<file path="src/rtl/sync_debounce_edge.sv">
// Synchronizes a raw asynchronous level, debounces it with a 4-state FSM and
// produces a registered level (q/qb) plus single-cycle rise/fall strobes.
module sync_debounce_edge #(
    parameter int SYNC_STAGES     = 2,
    parameter int DEBOUNCE_CYCLES = 4
) (
    input  logic clk,
    input  logic rst,
    input  logic d,
    input  logic en,
    output logic q,
    output logic qb,
    output logic rise,
    output logic fall,
    output logic busy
);

    localparam int CNT_W = $clog2(DEBOUNCE_CYCLES) + 1;
    localparam logic [CNT_W-1:0] CNT_MAX = CNT_W'(DEBOUNCE_CYCLES - 1);

    typedef enum logic [1:0] {
        STABLE_LO = 2'd0,
        PEND_HI   = 2'd1,
        STABLE_HI = 2'd2,
        PEND_LO   = 2'd3
    } state_t;

    logic [SYNC_STAGES-1:0] sync;
    logic                   s;
    state_t                 state;
    state_t                 state_nxt;
    logic [CNT_W-1:0]       cnt;
    logic [CNT_W-1:0]       cnt_nxt;
    logic                   q_nxt;
    logic                   rise_nxt;
    logic                   fall_nxt;
    logic                   busy_nxt;

    assign s = sync[SYNC_STAGES-1];

    // Synchronizer chain runs every cycle regardless of en.
    always_ff @(posedge clk) begin
        if (rst) begin
            sync <= {SYNC_STAGES{1'b0}};
        end else begin
            sync <= {sync[SYNC_STAGES-2:0], d};
        end
    end

    // Next-state and output logic; en=0 freezes state, counter and level.
    always_comb begin
        state_nxt = state;
        cnt_nxt   = cnt;
        q_nxt     = q;
        rise_nxt  = 1'b0;
        fall_nxt  = 1'b0;
        if (en) begin
            case (state)
                STABLE_LO: begin
                    if (s) begin
                        state_nxt = PEND_HI;
                        cnt_nxt   = CNT_W'(1);
                    end else begin
                        state_nxt = STABLE_LO;
                    end
                end
                PEND_HI: begin
                    if (!s) begin
                        state_nxt = STABLE_LO;
                        cnt_nxt   = '0;
                    end else if (cnt == CNT_MAX) begin
                        state_nxt = STABLE_HI;
                        q_nxt     = 1'b1;
                        rise_nxt  = 1'b1;
                        cnt_nxt   = '0;
                    end else begin
                        cnt_nxt = cnt + CNT_W'(1);
                    end
                end
                STABLE_HI: begin
                    if (!s) begin
                        state_nxt = PEND_LO;
                        cnt_nxt   = CNT_W'(1);
                    end else begin
                        state_nxt = STABLE_HI;
                    end
                end
                PEND_LO: begin
                    if (s) begin
                        state_nxt = STABLE_HI;
                        cnt_nxt   = '0;
                    end else if (cnt == CNT_MAX) begin
                        state_nxt = STABLE_LO;
                        q_nxt     = 1'b0;
                        fall_nxt  = 1'b1;
                        cnt_nxt   = '0;
                    end else begin
                        cnt_nxt = cnt + CNT_W'(1);
                    end
                end
                default: begin
                    state_nxt = STABLE_LO;
                    cnt_nxt   = '0;
                    q_nxt     = 1'b0;
                end
            endcase
        end else begin
            state_nxt = state;
        end
        busy_nxt = (state_nxt == PEND_HI) || (state_nxt == PEND_LO);
    end

    // State register and registered outputs; busy tracks the pending states.
    always_ff @(posedge clk) begin
        if (rst) begin
            state <= STABLE_LO;
            cnt   <= '0;
            q     <= 1'b0;
            qb    <= 1'b1;
            rise  <= 1'b0;
            fall  <= 1'b0;
            busy  <= 1'b0;
        end else begin
            state <= state_nxt;
            cnt   <= cnt_nxt;
            q     <= q_nxt;
            qb    <= ~q_nxt;
            rise  <= rise_nxt;
            fall  <= fall_nxt;
            busy  <= busy_nxt;
        end
    end

endmodule

</file>
<file path="config.mk">
export PLATFORM = asap7
export DESIGN_NAME = sync_debounce_edge
export DESIGN_NICKNAME = d
export VERILOG_FILES = /design/src/rtl/sync_debounce_edge.sv
export SDC_FILE = /design/constraint.sdc
export NUM_CORES = 1
export LEC_CHECK = 0
export BUFFER_PORTS_ARGS = -buffer_cell BUFx2_ASAP7_75t_R
export CAP_MARGIN = 20
export CORE_MARGIN = 1.5
export CORE_UTILIZATION = 37
export CORNER = TC
export CTS_CLUSTER_SIZE = 25
export DETAILED_ROUTE_END_ITERATION = 10
export GPL_TIMING_DRIVEN = 0
export PLACE_DENSITY = 0.62
export SLEW_MARGIN = 20
export SYNTH_ARGS = -nofsm -noshare
export SYNTH_HDL_FRONTEND = slang
export SYNTH_SLANG_ARGS = --single-unit
export TNS_END_PERCENT = 1
</file>
<file path="constraint.sdc">
# times in ps, capacitances in fF
create_clock -name clk -period 220 [get_ports clk]
set_input_delay 11 -clock clk [delete_from_list [all_inputs] [get_ports clk]]
set_output_delay 11 -clock clk [all_outputs]
set_load 1 [all_outputs]
</file>
==> impl_metrics.csv, run 1 <==
group,metric,value,unit
final_layout,diodes,0,
route,drc,0,
synth,ys_top_cells_by_area,"DFFHQNx1, OA21x2, AND3x1, INVx1, NOR2x1",
synth,ys.flop_type,"DFFHQNx1",
clock_tree,cts_max_path_buffers,2,
outcome,status,"completed",
route,totalWireLength,102,um
route,wl_m4,8,um
final_layout,area.growth.synth_to_final,28.5,%
synth,yosysMostFrequentCell,"DFFHQNx1",
timing,hold_violations,0,
synth,synth_area,6.91,um^2
clock_tree,clock_latency,40,ps
synth,synth_top_area_share,46.4,%
die,initial_core_util,40.0,%
route,antenna_left,0,
clock_tree,cts.sinks,11,
final_layout,finish.instance_area,8.88,um^2
timing,setup_viol,0,
die,die_area,53.6,um^2
route,vias,476,
timing,tightest_slew,61.4,ps
run,drv_cap,0,
timing,fmax,5010,MHz
clock_tree,cts_root_buf,"BUFx2",
clock_tree,clkTransAtPathRegs,22,ps
synth,ys_warn_count,1,
die,die_x,7.32,um
timing,period_needed,200,ps
die,die_h,7.32,um
power,leakagePower,7.57,nW
route,drt_pass1_iterations,2,
setup_path,cp_top_family,"simple AND/OR/NAND/NOR gates",
timing,final.setup.tns,0,ps
placement,gp_congestion,0.468,
min_path,min_path_type,"input pin to flip-flop",
setup_path,path_cells,"NOR2x2 > AND4x2 > NAND2x1 > AO221x2",
timing,slew_viol_final,0,
synth,synth_cell_types,17,
timing,post-route-period-util,90.8,%
setup_path,cp_data_arrival_time,236,ps
global_routing,overflow,0,
setup_path,cp-end-kind,"flip-flop",
clock_tree,cts_tree,"done",
setup_path,cp-start-kind,"flip-flop",
route,via_per_inst,4.91,
route,m3_wirelength,44,um
route,drt-m2-wl,42,um
global_routing,grt_first_pass_wirelength,172,um
die,ios,9,
die,rows,15,
setup_path,path_max_fanout,6,
clock_tree,postCtsHoldBufs,3,
power,irDropWorstVdd,2070,uV
timing,finalClockSkew,2.44,ps
synth,seq_area_frac_synth,46.4,%
timing,grt_setup_unrepaired,"false",
route,drt_iter0_markers,1,
global_routing,grt_pass1_vias,432,
placement,hpwl,75.7,um
clock_tree,htreeDepth,1,
clock_tree,cts_resized,0,
placement,place_area,8.37,um^2
setup_path,cpPeakStageDelay,76,ps
synth,synth_async_sr_flop_share,0,%
die,core-area,17.3,um^2
synth,synthTopCellsByCount,"DFFHQNx1, INVx1, OA21x2",
setup_path,worstSetupPathType,"flip-flop to flip-flop",
timing,relSlewSlack,80.8,%
final_layout,finalNetCount,72,
synth,syn-num-nets,56,
power,power.density,12000,mW/mm^2
synth,synth_seq_cells,11,
synth,yosys.area.top_type,"DFFHQNx1",
synth,syn_inst,52,
final_layout,layout-drive-gt1-share,44.8,%
synth,syn_avg_cell_area,0.133,um^2
route,wl_per_cell,1.05,um
setup_path,critical_path_required,256,ps
placement,port_buffers,8,
setup_path,slowest_stage,"DFFHQNx1",
clock_tree,postCtsSetupBuffers,0,
setup_path,path_buf_inv,0,
global_routing,grt_max_degree,9,
clock_tree,numCtsBuffers,3,
global_routing,grtUsageTotal,2.63,%
-- worst reg2reg max path: stages, from the launching register on --
cell and delay, ps:
DFFHQNx1 76, NOR2x2 19, AND4x2 48, NAND2x1 16, AO221x2 37
-- where the power goes --
part | switching, W | internal, W | leakage, nW
sequential | 0.000000862 | 0.0000597 | 2.42
clock | 0.0000201 | 0.0000184 | 0.273
combinational | 0.00000370 | 0.00000376 | 4.88
-- layout make-up --
cell class | count | area [um^2]
fillers | 91 | 8.40
clock buffers | 4 | 0.292
flip-flops and latches | 11 | 3.21
repair buffers | 11 | 0.802
multi-input cells | 30 | 3.18
inverters | 11 | 0.525
well taps | 30 | 0.875
-- final timing paths --
check	from	to	slack, ps	cells past startpoint
worst min register to register	sync[0]	sync[1]	49	1
worst min-delay path	d	sync[0]	5	3
worst max-delay path	cnt[1]	qb	20	4
worst max register to register	cnt[1]	qb	20	4
-- cell families (layout without fill, tap and decap cells) --
logic type,count (synthesis),in the layout,synth area share (%)
AO/OA/AOI/OAI,12,12,20.0
buffers and inverters,11,26,7.59
flip-flops,11,11,46.4
XOR/XNOR,1,1,2.32
AND/OR/NAND/NOR,17,17,23.6
-- cell usage in the layout (no fill, tap or decap), drive strengths merged, types with 2 or more instances in the layout --
cell	count
DFFHQN	11
AND4	2
INV	11
AND3	5
OA21	6
NOR2	5
AO21	2
BUF	15
AND2	2
NAND2	2
-- state kept, by name, indices dropped and copies added, names as in the netlist --
name   cells
q          1
rise       1
qb         1
sync       2
cnt        3
state      2
fall       1
-- metrics by stage --
| step | power [W] | worst slack (ps) | util (%) | instances | hold WS (ps) |
|---|---|---|---|---|---|
| 2_1_floorplan | 0.0000674 | 32.3 | - | 52 | 6.50 |
| 3_3_place_gp | 0.0000696 | 24.5 | 48.4 | 90 | 27.1 |
| 3_5_place_dp | 0.0000696 | 24.5 | 48.4 | 90 | 27.1 |
| 4_1_cts | 0.000107 | 20.5 | 51.4 | 97 | 4.35 |
| 5_1_grt | 0.000109 | 15.7 | 51.4 | 97 | 3.43 |
| 6_report | 0.000107 | 20.2 | 51.4 | 97 | 4.57 |
-- layer usage --
metal	global-route usage, %	up-vias	part of all wire (%)
M3	4.05	24	43
M1	-	203	-
M4	1.37	10	7.8
M7	0	-	0
M5	1.64	0	5.9
M2	6.10	239	41
M6	0	0	0
(Power assumes the default switching activity.)
==> run 2, diff against run 1 <==
==> constraint.sdc (replaced) <==
# times in ps, capacitances in fF
create_clock -name clk -period 220 [get_ports clk]
set_input_delay 33 -clock clk [delete_from_list [all_inputs] [get_ports clk]]
set_output_delay 33 -clock clk [all_outputs]
set_load 1 [all_outputs]
==> run 2 against run 1 <==
Against the previous run:
- routed wire length decreased by 2.0%
- critical path depth is the same
- clock skew down 0.067 ps
- register-to-register slack barely moved
- clock power barely moved
- combinational power is 12% lower
- die area unchanged
- largest power group unchanged
==> impl_metrics.csv, run 2 (same netlist as run 1, synthesis figures left out) <==
group,metric,value,unit
timing,tightest_slew,61.4,ps
power,irDropWorstVdd,2140,uV
timing,final.setup.tns,0,ps
clock_tree,cts_tree,"done",
timing,hold_ws,2.89,ps
setup_path,cp-start-kind,"flip-flop",
timing,finalClockSkew,2.38,ps
final_layout,post_layout_nonfiller_instances,94,
placement,gp_congestion,0.468,
final_layout,utilization,50.1,%
final_layout,top_register,"cnt",
timing,relSlewSlack,80.8,%
timing,hold_violations,0,
clock_tree,cts_max_path_buffers,2,
die,die_h,7.32,um
die,die_area,53.6,um^2
setup_path,path_max_fanout,6,
setup_path,critical_path_required,256,ps
route,vias,459,
die,ios,9,
placement,port_buffers,8,
timing,fmax,5010,MHz
timing,grt_setup_unrepaired,"false",
run,drv_cap,0,
placement,dp.cells,90,
setup_path,rrSetupSlack,20,ps
clock_tree,cts_resized,0,
setup_path,cp_data_arrival_time,236,ps
global_routing,grt_max_degree,9,
setup_path,r2r_start,"cnt[1]",
clock_tree,postCtsHoldBufs,0,
final_layout,largest_reg_flops,3,
route,m3_wirelength,43,um
route,drt_pass1_iterations,2,
clock_tree,cts.sinks,11,
power,leakagePower,7.37,nW
route,via_per_inst,4.88,
setup_path,worstSetupPathType,"flip-flop to flip-flop",
route,wl_per_cell,1.06,um
setup_path,crit-reg2reg-capture,"qb",
min_path,hold_end,"sync[1]",
timing,period_needed,200,ps
outcome,status,"completed",
final_layout,area.growth.synth_to_final,25.3,%
clock_tree,htreeDepth,1,
power,power.density,12200,mW/mm^2
clock_tree,clock_latency,40,ps
global_routing,grtUsageTotal,2.61,%
die,die_x,7.32,um
final_layout,most-common-layout-cells,"BUFx2, DFFHQNx1, INVx1",
timing,slew_viol_final,0,
route,totalWireLength,100,um
route,drc,0,
route,wl_m4,8,um
final_layout,finalNetCount,69,
die,core-area,17.3,um^2
clock_tree,cts_root_buf,"BUFx2",
clock_tree,numCtsBuffers,3,
route,drt_iter0_markers,1,
clock_tree,clkTransAtPathRegs,22,ps
min_path,holdPathStages,2,
final_layout,final_common_cell,"BUFx2",
global_routing,grt_pass1_vias,426,
timing,setup_viol,0,
die,rows,15,
final_layout,diodes,0,
setup_path,reg2regPathDepth,4,
setup_path,cp-end-kind,"flip-flop",
die,initial_core_util,40.0,%
placement,hpwl,75.7,um
final_layout,layout-drive-gt1-share,42.2,%
global_routing,overflow,0,
final_layout,top_regs,"cnt (3), state (2), sync (2)",
clock_tree,postCtsSetupBuffers,0,
timing,post-route-period-util,90.8,%
global_routing,grt_first_pass_wirelength,170,um
route,antenna_left,0,
route,drt-m2-wl,41,um
min_path,min_path_type,"input pin to flip-flop",
min_path,worstHoldStart,"rst",
[run 2: cell types whose count changed in the layout (fill, tap and decap cells not counted)]
| cell | before | now |
|---|---|---|
| BUFx2 | 15 | 12 |
[run 2: per-layer routing]
layer  vias to the layer above  global-route usage (%)  part of all wire [%]
M7                           -                       0                     0
M6                           0                       0                     0
M5                           0                    1.64                   6.0
M4                          10                    1.37                   8.0
M3                          24                    4.05                    43
M2                         228                    5.96                    41
M1                         197                       -                     -
[run 2: how the worst max path moves through the flow]
stage / to / depth (start not counted) / slack, ps / startpoint
6_report: qb / 4 / 20 / cnt[1]
5_1_grt: qb / 4 / 16 / cnt[1]
4_1_cts: qb / 4 / 21 / cnt[1]
3_5_place_dp: qb / 4 / 25 / cnt[1]
3_3_place_gp: qb / 4 / 25 / cnt[1]
2_1_floorplan: rise / 3 / 32 / cnt[1]
[run 2: final cells by class]
class / instances / area [um^2]
fill: 92 / 8.62
multi-input combinational: 30 / 3.18
inverter: 11 / 0.525
timing repair buffer: 8 / 0.583
sequential: 11 / 3.21
clock buffer: 4 / 0.292
tap: 30 / 0.875
[run 2: worst max-delay path: stages (launching register included)]
cell and delay (ps):
DFFHQNx1 76, NOR2x2 19, AND4x2 47, NAND2x1 15
AO221x2 37
[run 2: power by group]
part	switching (W)	internal [W]	leakage, nW
clock network	0.0000202	0.0000184	0.273
logic	0.00000349	0.00000308	4.68
registers	0.000000861	0.0000597	2.42
total	0.0000245	0.0000812	7.37
[run 2: metrics by stage]
step / area, um^2 / setup WS [ps] / power, W
finish: 8.66 / 20.3 / 0.000106
floorplan: 6.91 / 32.3 / 0.0000674
global route: 8.66 / 15.7 / 0.000108
global placement: 8.37 / 24.5 / 0.0000696
detailed placement: 8.37 / 24.5 / 0.0000696
CTS: 8.66 / 20.5 / 0.000106
==> run 3, diff against run 2 <==
PLACE_DENSITY = 0.54   (was 0.62)
==> run 3 against run 2 <==
Against the previous run:
- cell area unchanged
- first-iteration DRC count increased to 5.0 times the previous value
- combinational power increased by 1%
- clock power decreased by 1%
- non-clock buffer count unchanged
- clock skew increased by 0.71 ps
- routed wire length increased by 3.0%
- flip-flop and latch count unchanged
- setup slack got worse by 1.8 ps
==> impl_metrics.csv, run 3 (same netlist as run 1, synthesis figures left out) <==
group,metric,value,unit
route,drc,0,
setup_path,path_depth,4,
global_routing,grt_max_degree,9,
run,drv_cap,0,
timing,final.setup.tns,0,ps
setup_path,cp_top_family,"simple AND/OR/NAND/NOR gates",
clock_tree,cts_max_path_buffers,2,
die,die_h,7.32,um
power,power.density,12200,mW/mm^2
route,drt-m2-wl,50,um
final_layout,top_regs,"cnt (3), state (2), sync (2)",
setup_path,r2r_start,"cnt[1]",
clock_tree,postCtsSetupBuffers,0,
setup_path,cp-start-kind,"flip-flop",
timing,finalClockSkew,3.09,ps
route,antenna_left,0,
setup_path,slowest_stage,"DFFHQNx1",
die,rows,15,
final_layout,top_register,"cnt",
global_routing,grt_pass1_vias,404,
clock_tree,clock_latency,40,ps
placement,dp.cells,90,
clock_tree,cts.sinks,11,
min_path,worstHoldStart,"rst",
placement,place_area,8.37,um^2
setup_path,path_buf_inv,0,
timing,slew_viol_final,0,
final_layout,most-common-layout-cells,"BUFx2, DFFHQNx1, INVx1",
placement,gp_congestion,0.471,
power,power,0.000105,W
final_layout,n_fill_cell,102,
setup_path,critical_path_required,255,ps
setup_path,path_max_fanout,6,
route,drt_iter0_markers,5,
setup_path,worstSetupPathType,"flip-flop to flip-flop",
clock_tree,postCtsHoldBufs,0,
setup_path,path_cells,"NOR2x2 > AND4x2 > NAND2x1 > AO221x2",
route,wl_m4,7,um
timing,tightest_slew,62.5,ps
final_layout,layout-drive-gt1-share,42.2,%
die,die_x,7.32,um
final_layout,finish.instance_area,8.66,um^2
clock_tree,cts_resized,0,
global_routing,grt_first_pass_wirelength,165,um
clock_tree,numCtsBuffers,3,
die,initial_core_util,40.0,%
global_routing,overflow,0,
placement,port_buffers,8,
global_routing,grtUsageTotal,2.72,%
clock_tree,cts_tree,"done",
final_layout,finalNetCount,69,
clock_tree,clkTransAtPathRegs,22,ps
setup_path,cp_data_arrival_time,237,ps
die,ios,9,
final_layout,multi_input_area,3.18,um^2
setup_path,reg2regPathDepth,4,
final_layout,final_common_cell,"BUFx2",
final_layout,largest_reg_flops,3,
final_layout,post_layout_nonfiller_instances,94,
timing,post-route-period-util,91.6,%
power,irDropWorstVdd,3750,uV
timing,fmax,4960,MHz
final_layout,diodes,0,
clock_tree,htreeDepth,1,
timing,hold_violations,0,
timing,relSlewSlack,80.5,%
timing,setup_viol,0,
route,wl_per_cell,1.10,um
route,m3_wirelength,39,um
die,core-area,17.3,um^2
outcome,status,"completed",
min_path,min_path_type,"input pin to flip-flop",
route,vias,434,
final_layout,area.growth.synth_to_final,25.3,%
power,leakagePower,7.37,nW
setup_path,worstSetupStartpoint,"cnt[1]",
route,via_per_inst,4.62,
placement,hpwl,81.3,um
route,drt_pass1_iterations,2,
timing,period_needed,202,ps
setup_path,cp-end-kind,"flip-flop",
min_path,holdPathStages,2,
clock_tree,cts_root_buf,"BUFx2",
timing,grt_setup_unrepaired,"false",
final_layout,utilization,50.1,%
die,die_area,53.6,um^2
setup_path,cpPeakStageDelay,77,ps
route,totalWireLength,103,um
final_layout,regArea,3.21,um^2
run 3: cell counts in the layout (fill, tap and decap cells not counted):
No cell type changed its count.
run 3: area by class of cell:
type	instances	share of cell area, %
repair buffers	8	6.73
multi-input cells	30	36.7
flip-flops and latches	11	37.0
clock buffers	4	3.37
inverters	11	6.06
well taps	30	10.1
run 3: worst paths after layout:
| path | to | slack [ps] |
|---|---|---|
| setup / recovery | qb | 18 |
| setup reg to reg | qb | 18 |
| hold reg to reg | sync[1] | 49 |
| hold / removal | sync[1] | 4 |
run 3: metrics by stage:
stage / hold WS [ps] / setup WS, ps
6_report: 4.20 / 18.5
2_1_floorplan: 28.5 / 32.3
3_5_place_dp: 48.8 / 24.7
3_3_place_gp: 48.6 / 24.5
4_1_cts: 3.13 / 20.0
5_1_grt: 1.58 / 15.6
run 3: power breakdown:
part | switching, W | leakage (nW) | internal (W)
registers | 0.000000872 | 2.42 | 0.0000598
logic | 0.00000358 | 4.68 | 0.00000309
clock network | 0.0000197 | 0.273 | 0.0000184
run 3: per-layer routing:
metal	part of all wire [%]	track usage, %
M7	0	0
M6	0	0
M5	5.8	2.29
M4	6.8	1.69
M3	38	3.68
M2	49	6.09
run 3: worst register-to-register path: stages (launching register included):
cell      delay (ps)
DFFHQNx1          77
NOR2x2            19
AND4x2            48
NAND2x1           16
AO221x2           37
